===== config.mk =====
export PLATFORM = asap7
export DESIGN_NAME = eq_pattern_gen
export DESIGN_NICKNAME = d
export VERILOG_FILES = /design/src/rtl/eq_pkg.sv /design/src/rtl/eq_lfsr8.sv /design/src/rtl/eq_pattern_gen.sv
export SDC_FILE = /design/constraint.sdc
export NUM_CORES = 1
export LEC_CHECK = 0
export BUFFER_PORTS_ARGS = -buffer_cell BUFx2_ASAP7_75t_R
export CORE_MARGIN = 0.75
export CORE_UTILIZATION = 50
export CORNER = BC
export CTS_CLUSTER_SIZE = 10
export DETAILED_ROUTE_END_ITERATION = 6
export GPL_TIMING_DRIVEN = 0
export PLACE_DENSITY = 0.72
export SLEW_MARGIN = 30
export SYNTH_ARGS = -nofsm -noshare
export SYNTH_HDL_FRONTEND = slang
export SYNTH_SLANG_ARGS = --single-unit

===== constraint.sdc =====
# times in ps, capacitances in fF
create_clock -name clk_i -period 314 [get_ports clk_i]
set_input_delay 31.4 -clock clk_i [delete_from_list [all_inputs] [get_ports clk_i]]
set_output_delay 31.4 -clock clk_i [all_outputs]
set_load 1 [all_outputs]

===== src/rtl/eq_pkg.sv =====
// -----------------------------------------------------------------------------
// eq_pkg
// Shared definitions for the nibble-equality BIST stimulus blocks.
//   state_e     : control FSM states of eq_pattern_gen (IDLE, RUN, DONE)
//   LFSR_W      : width of the filler LFSR
//   LFSR_TAPS   : Fibonacci tap mask (taps 8,6,5,4 -> bits 7,5,4,3)
//   is_eq_half  : true when a 4-bit word has its high half equal to its low half
// No ports (package).
// -----------------------------------------------------------------------------
package eq_pkg;

    localparam int LFSR_W = 8;
    localparam logic [LFSR_W-1:0] LFSR_TAPS = 8'hB8;

    typedef enum logic [1:0] {
        IDLE = 2'd0,
        RUN  = 2'd1,
        DONE = 2'd2
    } state_e;

    function automatic logic is_eq_half(input logic [3:0] w);
        return (w[3:2] == w[1:0]);
    endfunction

endpackage


===== src/rtl/eq_lfsr8.sv =====
// -----------------------------------------------------------------------------
// eq_lfsr8
// 8-bit Fibonacci LFSR used as pseudo-random filler by BIST stimulus blocks.
// Shifts left, XOR of the tapped bits enters at bit 0.
// Parameters:
//   SEED       reset value; an all-zero seed would lock up, so it becomes 8'h01
// Ports:
//   clk_i      input   clock, rising edge
//   rst_ni     input   synchronous active-low reset (reloads SEED)
//   advance_i  input   step the register one position this cycle
//   state_o    output  current 8-bit LFSR state
// -----------------------------------------------------------------------------
module eq_lfsr8
    import eq_pkg::*;
#(
    parameter logic [LFSR_W-1:0] SEED = 8'hA5
) (
    input  logic              clk_i,
    input  logic              rst_ni,
    input  logic              advance_i,
    output logic [LFSR_W-1:0] state_o
);

    localparam logic [LFSR_W-1:0] SEED_EFF = (SEED == '0) ? 8'h01 : SEED;

    logic [LFSR_W-1:0] lfsr_q;
    logic [LFSR_W-1:0] lfsr_d;

    always_comb begin
        lfsr_d = lfsr_q;
        if (advance_i) begin
            lfsr_d = {lfsr_q[LFSR_W-2:0], ^(lfsr_q & LFSR_TAPS)};
        end
    end

    always_ff @(posedge clk_i) begin
        if (!rst_ni) begin
            lfsr_q <= SEED_EFF;
        end else begin
            lfsr_q <= lfsr_d;
        end
    end

    assign state_o = lfsr_q;

endmodule


===== src/rtl/eq_pattern_gen.sv =====
// -----------------------------------------------------------------------------
// eq_pattern_gen
// Emits a run of total_len_i 4-bit words, one per transfer, of which exactly
// target_i have high half == low half. Filler comes from an internal LFSR that
// persists across runs and is reseeded only by reset.
// Optional feature (macro EQ_PATTERN_GEN_READY_EN): adds ready_i; a word
// transfers only when valid_o && ready_i, otherwise everything holds.
// Parameters:
//   CNT_W        width of target / length / sent counters
//   LFSR_SEED    LFSR reset value (0 is replaced by 8'h01)
// Ports:
//   clk_i        input   clock, rising edge
//   rst_ni       input   synchronous active-low reset
//   start_i      input   request a run (sampled only in IDLE)
//   target_i     input   number of equal-half words to emit
//   total_len_i  input   total words in the run
//   ready_i      input   downstream ready (only with EQ_PATTERN_GEN_READY_EN)
//   word_o       output  emitted word (holds when valid_o is low)
//   valid_o      output  word_o is a stream word this cycle
//   busy_o       output  high in RUN and DONE
//   done_o       output  one-cycle pulse at end of run
//   err_o        output  target_i > total_len_i at start; held until next start
//   eq_sent_o    output  equal-half words emitted this run
// -----------------------------------------------------------------------------
module eq_pattern_gen
    import eq_pkg::*;
#(
    parameter int                CNT_W     = 8,
    parameter logic [LFSR_W-1:0] LFSR_SEED = 8'hA5
) (
    input  logic             clk_i,
    input  logic             rst_ni,
    input  logic             start_i,
    input  logic [CNT_W-1:0] target_i,
    input  logic [CNT_W-1:0] total_len_i,
`ifdef EQ_PATTERN_GEN_READY_EN
    input  logic             ready_i,
`endif
    output logic [3:0]       word_o,
    output logic             valid_o,
    output logic             busy_o,
    output logic             done_o,
    output logic             err_o,
    output logic [CNT_W-1:0] eq_sent_o
);

    localparam logic [CNT_W-1:0] CNT_ONE = CNT_W'(1);

    state_e            state_q, state_d;
    logic [CNT_W-1:0]  rem_words_q, rem_words_d;
    logic [CNT_W-1:0]  rem_eq_q, rem_eq_d;
    logic [CNT_W-1:0]  eq_sent_q, eq_sent_d;
    logic              err_q, err_d;
    logic [3:0]        word_q, word_d;

    logic [LFSR_W-1:0] lfsr_state;
    logic              lfsr_adv;
    logic [3:0]        raw;
    logic [3:0]        word_run;
    logic              xfer;
    logic              unused_lfsr_hi;

    eq_lfsr8 #(
        .SEED(LFSR_SEED)
    ) u_lfsr (
        .clk_i    (clk_i),
        .rst_ni   (rst_ni),
        .advance_i(lfsr_adv),
        .state_o  (lfsr_state)
    );

    assign raw            = lfsr_state[3:0];
    assign unused_lfsr_hi = ^lfsr_state[LFSR_W-1:4];

`ifdef EQ_PATTERN_GEN_READY_EN
    assign xfer = (state_q == RUN) && ready_i;
`else
    assign xfer = (state_q == RUN);
`endif

    // Shape the raw nibble: once the remaining equal quota fills every remaining
    // slot it must be equal; once the quota is exhausted a chance-equal nibble
    // is broken by flipping the low bit of its high half.
    always_comb begin
        word_run = raw;
        if (rem_eq_q == rem_words_q) begin
            word_run = {raw[1:0], raw[1:0]};
        end else if ((rem_eq_q == '0) && is_eq_half(raw)) begin
            word_run = {raw[1:0] ^ 2'b01, raw[1:0]};
        end
    end

    always_comb begin
        state_d     = state_q;
        rem_words_d = rem_words_q;
        rem_eq_d    = rem_eq_q;
        eq_sent_d   = eq_sent_q;
        err_d       = err_q;
        word_d      = word_q;
        lfsr_adv    = 1'b0;

        case (state_q)
            IDLE: begin
                if (start_i) begin
                    rem_words_d = total_len_i;
                    rem_eq_d    = target_i;
                    eq_sent_d   = '0;
                    err_d       = 1'b0;
                    if (target_i > total_len_i) begin
                        err_d   = 1'b1;
                        state_d = DONE;
                    end else if (total_len_i == '0) begin
                        state_d = DONE;
                    end else begin
                        state_d = RUN;
                    end
                end
            end
            RUN: begin
                if (xfer) begin
                    lfsr_adv    = 1'b1;
                    word_d      = word_run;
                    rem_words_d = rem_words_q - CNT_ONE;
                    if (is_eq_half(word_run)) begin
                        rem_eq_d  = rem_eq_q - CNT_ONE;
                        eq_sent_d = eq_sent_q + CNT_ONE;
                    end
                    if (rem_words_q == CNT_ONE) begin
                        state_d = DONE;
                    end
                end
            end
            DONE: begin
                state_d = IDLE;
            end
            default: begin
                state_d = IDLE;
            end
        endcase
    end

    always_ff @(posedge clk_i) begin
        if (!rst_ni) begin
            state_q     <= IDLE;
            rem_words_q <= '0;
            rem_eq_q    <= '0;
            eq_sent_q   <= '0;
            err_q       <= 1'b0;
            word_q      <= '0;
        end else begin
            state_q     <= state_d;
            rem_words_q <= rem_words_d;
            rem_eq_q    <= rem_eq_d;
            eq_sent_q   <= eq_sent_d;
            err_q       <= err_d;
            word_q      <= word_d;
        end
    end

    // In RUN the live word is shown; word_q keeps the last transferred word
    // so word_o holds once valid_o drops.
    assign valid_o   = (state_q == RUN);
    assign word_o    = valid_o ? word_run : word_q;
    assign busy_o    = (state_q != IDLE);
    assign done_o    = (state_q == DONE);
    assign err_o     = err_q;
    assign eq_sent_o = eq_sent_q;

endmodule


Word-level counts from Yosys, hierarchy flattened
Cells that the tools add are included.
- register bits after elaboration: 39
- output and inout bits: 16
- word-level logic and storage cells: 50
- input bits: 19
- reduce and logical (&&, ||, !) cells: 11
- magnitude comparators: 1
- equal/unequal tests: 9
- bitwise operators: 1
- $add $sub $neg: 3
- muxes and demuxes: 18
- operators by type and width (kind ; number):
    8-bit one-hot mux with 2 select lines ; 3
    8-bit 2-to-1 mux ; 5
    8-bit logical NOT ; 2
    8-bit by 1-bit subtractor with 8-bit output (second input constant) ; 2
    4-bit 2-to-1 mux ; 3
    8-bit by 1-bit adder with 8-bit output (second input constant) ; 1
    8-bit by 1-bit == test with 1-bit output (second input constant) ; 1
    8-bit == test ; 1
    8-bit > comparator ; 1
    2-bit 2-to-1 mux ; 4
    8-bit XOR reduction ; 1
    2-bit AND reduction ; 3
    2-bit == test ; 2
    2-bit by 1-bit != test with 1-bit output (second input constant) ; 2
    2-bit one-hot mux with 2 select lines ; 1
    2-bit nonzero test ; 2
    3-bit AND reduction ; 1
    2-bit by 1-bit == test with 1-bit output (second input constant) ; 1
    2-bit == test (second input constant) ; 1
    2-bit logical NOT ; 1
    1-bit 2-to-1 mux ; 2
    2-bit != test (second input constant) ; 1
    1-bit logical AND ; 1
    1-bit NOT ; 1

Logic depth before layout (Yosys ltp)
Gate-level depths: netlist (run 1).
- depth after elaboration: 7
- gate-level depth with buffers: 8
- depth with buffers taken out: 7

By module
From an unflattened synthesis (run 1), not the netlist that was laid out.
- cells, all modules: 311
- area total of the unflattened synthesis: 38.010 sq um
- by module, submodules not included (module ; seq. area each (sq um) ; instances ; area each (sq um) ; cells each):
    eq_pattern_gen ; 9.040 ; 1 ; 32.601 ; 269
    eq_lfsr8 ; 2.333 ; 1 ; 5.409 ; 42

Worst setup path after synthesis (run 1)
OpenSTA, ideal clock, no wires.
- kind: register -> register
- start: register rem_words_q[2]
- end: register eq_sent_q[4] (netlist: eq_sent_o[4])
- stages on the path, launching flop included: 8
- library setup time: 15.1 ps
- path buffers: 1
- setup slack: 84.5 ps
- clock period less this slack: 229.5 ps
- arrival time: 214.4 ps
- required time: 298.9 ps
- cells stage by stage: DFFHQNx1 > XNOR2x2 > AND4x1 > AND5x2 > OA31x2 > BUFx6f > AND5x1 > OA21x2
- word-level cells in the longest chain between the ends: 5
- ends and longest elaborated chain (item ; RTL line ; source):
    start, declared ; eq_pattern_gen.sv:50 ; logic [CNT_W-1:0] rem_words_q, rem_words_d;
    start signal, assigned ; eq_pattern_gen.sv:152 ; rem_words_q <= rem_words_d;
    8-bit == test ; eq_pattern_gen.sv:86 ; if (rem_eq_q == rem_words_q) begin
    4-bit 2-to-1 mux ; eq_pattern_gen.sv:86 ;
    2-bit == test ; eq_pkg.sv:22 ; return (w[3:2] == w[1:0]);
    2-bit by 1-bit != test with 1-bit output (no source line) ; n/a ;
    3-bit AND reduction (no source line) ; n/a ;
    end signal, assigned ; eq_pattern_gen.sv:154 ; eq_sent_q <= eq_sent_d;
    end, declared ; eq_pattern_gen.sv:52 ; logic [CNT_W-1:0] eq_sent_q, eq_sent_d;
Every way passes these cells.
A chain may end at the register's enable or synchronous reset.

Worst setup path in the final report (run 1)
- start: register rem_eq_q[0]
- end: output word_o[2]
- word-level cells in the longest chain between the ends: 5
- elaborated cells on any way between the ends: 6
- those cells by class: 1 x eq/ne; 3 x mux; 2 x reduce/logical
- ends and longest elaborated chain (item ; RTL line ; source):
    start, declared ; eq_pattern_gen.sv:51 ; logic [CNT_W-1:0] rem_eq_q, rem_eq_d;
    start signal, assigned ; eq_pattern_gen.sv:153 ; rem_eq_q <= rem_eq_d;
    8-bit logical NOT ; eq_pattern_gen.sv:88 ; end else if ((rem_eq_q == '0) && is_eq_half(raw)) begin
    1-bit logical AND ; eq_pattern_gen.sv:88 ;
    4-bit 2-to-1 mux ; eq_pattern_gen.sv:88 ;
    4-bit 2-to-1 mux * ; eq_pattern_gen.sv:86 ;
    4-bit 2-to-1 mux * ; n/a ;
    end, declared ; eq_pattern_gen.sv:39 ; output logic [3:0] word_o,
Mark *: on every way between the ends. The rest lies on a longest branch, timed or not.

==> results of run 1 <==
## cell usage in the layout (no fill, tap or decap)
master,count
BUFx6f,2
NOR2x1,8
AO221x1,3
AND4x1,12
OA21x2,21
BUFx2,54
MAJx2,1
DFFHQNx1,39
BUFx3,1
AOI22x1,3
AND5x2,1
AO21x1,20
XNOR2x2,16
AO22x1,3
OA211x2,13
OR3x1,11
AND5x1,3
AOI211x1,2
BUFx4f,1
INVx1,43
NOR3x1,1
AOI221x1,1
AND3x1,21
NAND2x1,20
BUFx24,2
AO32x1,8
BUFx12,1
XNOR2x1,1
OA22x2,1
AOI21x1,10
OR2x2,1
OR4x1,2
OA31x2,1
AND2x2,15
OAI21x1,10
XOR2x2,3
## cell families after synthesis
kind of cell | Yosys count | share of synthesized area
adder cells (fa/ha/maj) | 1 | 0.00346
flip-flops | 39 | 0.300
XOR/XNOR | 20 | 0.0849
AND/OR/NAND/NOR | 95 | 0.234
buffers and inverters | 62 | 0.0915
AO/OA/AOI/OAI | 96 | 0.286
## path summary, 6_finish.rpt
check | slack (ps) | depth (start not counted) | to
min reg2reg | 48 | 2 | word_q[1]
min | 15 | 3 | rem_eq_q[0]
max reg2reg | 74 | 7 | eq_sent_o[7]
max | 36 | 8 | word_o[2]
## routing by layer
| layer | vias up | routed length, um |
|---|---|---|
| M1 | 1173 | - |
| M2 | 1605 | 325 |
| M3 | 175 | 372 |
| M4 | 26 | 69 |
| M5 | 0 | 16 |
| M6 | 0 | 0 |
| M7 | - | 0 |
## critical path, stage by stage, from the launching register on
cell and delay (ps):
DFFHQNx1 42, BUFx4f 19, AND4x1 40, AND3x1 29
NOR2x1 9, OR3x1 21, AND2x2 15, OA21x2 16
BUFx2 13
## through the flow
step / hold slack, ps / total power, uW
3_3_place_gp: 46.0 / 535
3_5_place_dp: 46.7 / 537
2_1_floorplan: 40.7 / 494
4_1_cts: 15.0 / 729
5_1_grt: 15.5 / 749
6_report: 14.9 / 730
## layout make-up
type                       instances  area [um2]  area share
timing repair buffer              34        2.48      0.0566
sequential                        39        11.4       0.260
buffer                            19        1.59      0.0363
tap                               64        1.87      0.0427
multi-input combinational        212        23.1       0.528
clock buffer                       8        1.47      0.0337
inverter                          43        1.88      0.0430
## power breakdown
part / switching, uW / internal [uW]
clock network: 71.2 / 128
logic: 139 / 144
registers: 23.9 / 223
total: 234 / 496
## flip-flops by register name, summed over array words and instances (netlist names)
| register | flops |
|---|---|
| eq_sent_o | 8 |
| rem_words_q | 8 |
| u_lfsr.state_o | 8 |
| rem_eq_q | 8 |
| state_q | 2 |
| word_q | 4 |
| err_o | 1 |
==> impl_metrics.toml, run 1 <==
[grt]
overflow = 0
grtUsageTotal = 0.0986
grt_pass1_vias = 2791
grt_max_degree = 14
grt_pass1_wl_um = 1290
gr-usage-m3 = 0.188
grtUsagem2 = 0.244
grt_use_m4 = 0.0281
grt-busiest-layer = "M2"

[finish]
final_net_count = 373
fin_util = 0.582
final_cells = 419
fin_area_um2 = 43.8
drive_gt1_frac = 0.377
area_delta_synth_final_pct = 15.3
fillers = 433
antenna_cells = 0

[clocking]
cts_buffers = 5
cts_tree = "built"
postCtsHoldBufs = 0
insertion_delay_ps = 41
cts-htree-levels = 2
clk_path_buf_depth = 2
clkSinkCount = 39
root_buffer = "BUFx2"
cts-resized-gates = 0
cts_setup_buffers = 0
clk_pin_slew_worst_paths_ps = 30

[routing]
wl_um = 783
viasPerCell = 7.11
drtPass1Iterations = 3
drc_errors = 0
wl_per_cell_um = 1.87
ant_nets = 0
vias = 2979
drtIter0Drc = 53

[logic_synthesis]
synth_seq_area_share = 0.300
ys_ff_latch = 39
synth_nets = 332
synth_cells = 313
avgSynthCellArea_um2 = 0.121
synthTopCellsByCount = "43 x INVx1, 39 x DFFHQNx1, 21 x AND3x1, 21 x OA21x2"
synthFlopType = "DFFHQNx1"
netlist_area_um2 = 37.9
async_reset_ff_frac = 0
netlist_top_cells_area = "DFFHQNx1 30%, XNOR2x2 6.8%, OA21x2 5.6%"
synth.most_common_cell = "INVx1"
synth_top_cell_by_area = "DFFHQNx1"
ys_warn_count = 1
yosysUniqueCellTypes = 34
synth_top_area_frac = 0.300

[sta]
fin_crit_sh = 0.885
worst_slew_pin_slew_ps = 66.7
clock_skew_ps = 4.03
fin_tns_setup_ps = 0
max_freq_mhz = 3600
setup_ws_ps = 36.0
rsz0062_at_grt = "false"
setup-violations-final = 0
min_period_ps = 278
final-hold-violation-count = 0
slew_violations = 0
slew_headroom = 0.792

[min_path]
hold_path_class = "in -> reg"
hp-start = "target_i[0]"

[die]
coreArea_um2 = 75.1
die_x_um = 10.2
start_util = 0.505
die-area_um2 = 104
io_pins = 35
die_h_um = 10.2
rows = 32

[power]
leakage_uw = 0.0279
ir_drop_mv = 5.36
cellPowerDensity_mw_per_mm2 = 16700

[critical_path]
cp_max_fo = 8
worstPathRequired_ps = 283
arrival_ps = 247
timing.rr.start = "rem_words_q[2]"
start_kind = "flop"
crit_type = "reg -> out"
crit_path_end_kind = "output pin"
crit_path_start = "rem_eq_q[0]"

[run_status]
status = "complete, no violations"

[placement]
hpwl_um = 592
pre_cts_ws_ps = 74.7
gp_congestion = 0.566
port_buffers = 34
place_area_um2 = 42.3
placed_cells = 411

[flow_run]
maxCapViolCount = 0
(Power assumes the default switching activity.)
==> inputs of run 2 (changes only) <==
--- a/config.mk
+++ b/config.mk
@@ -6,7 +6,6 @@
 export NUM_CORES = 1
 export LEC_CHECK = 0
 export BUFFER_PORTS_ARGS = -buffer_cell BUFx2_ASAP7_75t_R
-export CORE_MARGIN = 0.75
 export CORE_UTILIZATION = 50
 export CORNER = BC
 export CTS_CLUSTER_SIZE = 10
==> impl_metrics.toml, run 2 (synthesized netlist as in run 1, its figures left out) <==
[clocking]
clkSinkCount = 39
cts-htree-levels = 2
clk_path_buf_depth = 2
postCtsHoldBufs = 0
cts_buffers = 5
cts_setup_buffers = 0
cts_tree = "built"
cts-resized-gates = 0
clk_pin_slew_worst_paths_ps = 27
insertion_delay_ps = 40
root_buffer = "BUFx2"

[finish]
final_cells = 417
final_cell_mix = "56 x BUFx2, 43 x INVx1, 39 x DFFHQNx1"
fin_util = 0.594
layout_commonest_cell = "BUFx2"
final_net_count = 373
area_delta_synth_final_pct = 13.3
fin_area_um2 = 43.0
drive_gt1_frac = 0.377
antenna_cells = 0

[die]
die_x_um = 10.7
rows = 31
start_util = 0.525
die-area_um2 = 115
die_h_um = 10.7
coreArea_um2 = 72.3
io_pins = 35

[sta]
fin_crit_sh = 0.876
final-hold-violation-count = 0
rsz0062_at_grt = "false"
clock_skew_ps = 3.01
fin_tns_setup_ps = 0
worst_slew_pin_slew_ps = 64.0
slew_violations = 0
max_freq_mhz = 3630
setup-violations-final = 0
min_period_ps = 275
slew_headroom = 0.800

[critical_path]
crit_path_end_kind = "output pin"
r2r_cells = 7
arrival_ps = 244
worstPathRequired_ps = 283
cp_max_fo = 8
start_kind = "flop"
crit_type = "reg -> out"

[grt]
grt_max_degree = 12
grt_pass1_wl_um = 1310
overflow = 0
grt_pass1_vias = 2791
grtUsageTotal = 0.0907

[placement]
hpwl_um = 601
port_buffers = 34
place_area_um2 = 42.2
placed_cells = 409
gp_congestion = 0.539

[routing]
wl_m4_um = 97
drtIter0Drc = 35
drc_errors = 0
m2_length_um = 318
drtPass1Iterations = 4
ant_nets = 0
wl_per_cell_um = 1.97
vias = 3014
wl_um = 820
viasPerCell = 7.23
wl_m3_um = 379

[run_status]
status = "complete, no violations"

[min_path]
hold_depth = 3
hold_path_class = "in -> reg"

[flow_run]
maxCapViolCount = 0

[power]
leakage_uw = 0.0270
cellPowerDensity_mw_per_mm2 = 15000
power_uw = 646
ir_drop_mv = 3.64
[run 2: changes by cell type in the layout (fill, tap and decap cells not counted)]
cell	delta
BUFx24	-2
BUFx2	+2
[run 2: worst max-delay path, stage by stage, from the launching register on]
cell      delay [ps]
DFFHQNx1          41
BUFx4f            19
AND4x1            38
AND3x1            29
NOR2x1             9
OR3x1             21
AND2x2            15
OA21x2            16
BUFx2             13
[run 2: routing by layer]
layer / GRT usage / share of wire
M5: 0.0244 / 0.030
M6: 0 / 0
M7: 0 / 0
M3: 0.174 / 0.46
M4: 0.0299 / 0.12
M2: 0.213 / 0.39
[run 2: cell type report]
type,instances,area (um2)
fill,401,29.3
multi-input combinational,212,23.1
sequential,39,11.4
timing repair buffer,34,2.48
inverter,43,1.88
tap,62,1.81
buffer,19,1.59
clock buffer,8,0.744
[run 2: final timing paths]
check	slack [ps]	to	startpoint
worst min register to register	47	u_lfsr.state_o[7]	u_lfsr.state_o[7]
worst max register to register	74	eq_sent_o[7]	rem_words_q[2]
worst max-delay path	39	word_o[2]	rem_eq_q[0]
worst min-delay path	17	rem_eq_q[0]	target_i[0]
[run 2: power breakdown]
part	leakage (uW)	internal (uW)	switching [uW]
logic	0.0203	144	140
clock network	0.000533	51.1	62.8
registers	0.00621	223	24.1
total	0.0270	419	227
[run 2: through the flow]
stage          hold slack (ps)  setup WS [ps]
2_1_floorplan             40.7           84.5
3_3_place_gp              46.2           75.0
3_5_place_dp              46.3           74.2
4_1_cts                   16.6           39.6
5_1_grt                   16.3           30.5
6_report                  16.7           38.9
==> inputs of run 3 (changes only) <==
--- a/config.mk
+++ b/config.mk
@@ -11,7 +11,7 @@
 export CTS_CLUSTER_SIZE = 10
 export DETAILED_ROUTE_END_ITERATION = 6
 export GPL_TIMING_DRIVEN = 0
-export PLACE_DENSITY = 0.72
+export PLACE_DENSITY = 0.8
 export SLEW_MARGIN = 30
 export SYNTH_ARGS = -nofsm -noshare
 export SYNTH_HDL_FRONTEND = slang
==> impl_metrics.toml, run 3 (synthesized netlist as in run 1, its figures left out) <==
[clocking]
clk_pin_slew_worst_paths_ps = 26
clk_path_buf_depth = 2
root_buffer = "BUFx2"
insertion_delay_ps = 40
cts-htree-levels = 2
clkSinkCount = 39
cts-resized-gates = 0
cts_tree = "built"
cts_setup_buffers = 0
postCtsHoldBufs = 0
cts_buffers = 5

[routing]
drc_errors = 0
ant_nets = 0
wl_m3_um = 404
drtIter0Drc = 70
m2_length_um = 304
drtPass1Iterations = 4
wl_m4_um = 77
viasPerCell = 7.25
vias = 3018
wl_per_cell_um = 1.95
wl_um = 813

[finish]
final_net_count = 373
drive_gt1_frac = 0.376
final_cells = 416
fin_util = 0.591
final_cell_mix = "55 x BUFx2, 43 x INVx1, 39 x DFFHQNx1"
area_delta_synth_final_pct = 12.6
layout_commonest_cell = "BUFx2"
fillers = 433
antenna_cells = 0

[grt]
grtUsageTotal = 0.0914
grt_max_degree = 12
overflow = 0
grt_pass1_wl_um = 1320
grt_pass1_vias = 2877

[die]
die_h_um = 10.7
rows = 31
die_x_um = 10.7
io_pins = 35
die-area_um2 = 115
coreArea_um2 = 72.3
start_util = 0.525

[sta]
final-hold-violation-count = 0
worst_slew_pin_slew_ps = 62.0
fin_crit_sh = 0.875
slew_violations = 0
fin_tns_setup_ps = 0
min_period_ps = 275
max_freq_mhz = 3640
rsz0062_at_grt = "false"
clock_skew_ps = 3.31
slew_headroom = 0.806
setup-violations-final = 0
hold_ws_ps = 16.8

[power]
leakage_uw = 0.0268
power_uw = 623
cellPowerDensity_mw_per_mm2 = 14600
ir_drop_mv = 3.03

[critical_path]
worstPathRequired_ps = 283
cp_max_fo = 8
crit_path_start = "rem_eq_q[0]"
crit_path_end_kind = "output pin"
arrival_ps = 243
timing.rr.start = "rem_words_q[2]"
start_kind = "flop"
crit_type = "reg -> out"

[placement]
placed_cells = 409
hpwl_um = 602
gp_congestion = 0.564
port_buffers = 34

[flow_run]
maxCapViolCount = 0

[min_path]
hold_path_class = "in -> reg"
hp-start = "target_i[0]"

[run_status]
status = "complete, no violations"
[run 3: critical path, cell delays in order, from the launching register on]
cell and delay [ps]:
DFFHQNx1 41, BUFx4f 19, AND4x1 39, AND3x1 29, NOR2x1 9, OR3x1 21
AND2x2 15, OA21x2 16, BUFx2 13
[run 3: final timing paths]
kind                            slack [ps]  cells after the start           end
worst min register to register          48                      2     word_q[1]
worst min-delay path                    17                      3   rem_eq_q[0]
worst max register to register          73                      7  eq_sent_o[4]
worst max-delay path                    39                      8     word_o[2]
[run 3: final cells by class]
cell class	instances	area, um2	area share
clock buffers	6	0.437	0.0102
clock inverters	1	0.0729	0.00171
multi-input cells	212	23.1	0.540
well taps	62	1.81	0.0423
inverters	43	1.88	0.0440
plain buffers	19	1.59	0.0372
repair buffers	34	2.48	0.0580
flip-flops and latches	39	11.4	0.266
[run 3: layer usage]
| layer | track usage | vias to the layer above | share of wire |
|---|---|---|---|
| M1 | - | 1173 | - |
| M2 | 0.200 | 1627 | 0.37 |
| M3 | 0.191 | 182 | 0.50 |
| M4 | 0.0245 | 36 | 0.095 |
| M5 | 0.0263 | 0 | 0.033 |
| M6 | 0 | 0 | 0 |
| M7 | 0 | - | 0 |
[run 3: power breakdown]
part | internal (uW) | leakage (uW) | switching [uW]
Combinational | 144 | 0.0203 | 140
Sequential | 223 | 0.00621 | 24.0
Clock | 27.5 | 0.000310 | 63.7
Total | 395 | 0.0268 | 228
[run 3: per-stage QoR]
step                      cell area (um2)  setup slack, ps
after floorplan                      37.9             84.5
after global placement               42.2             75.2
after detailed placement             42.2             74.3
after CTS                            42.7             39.5
after global routing                 42.7             30.7
final                                42.7             39.2
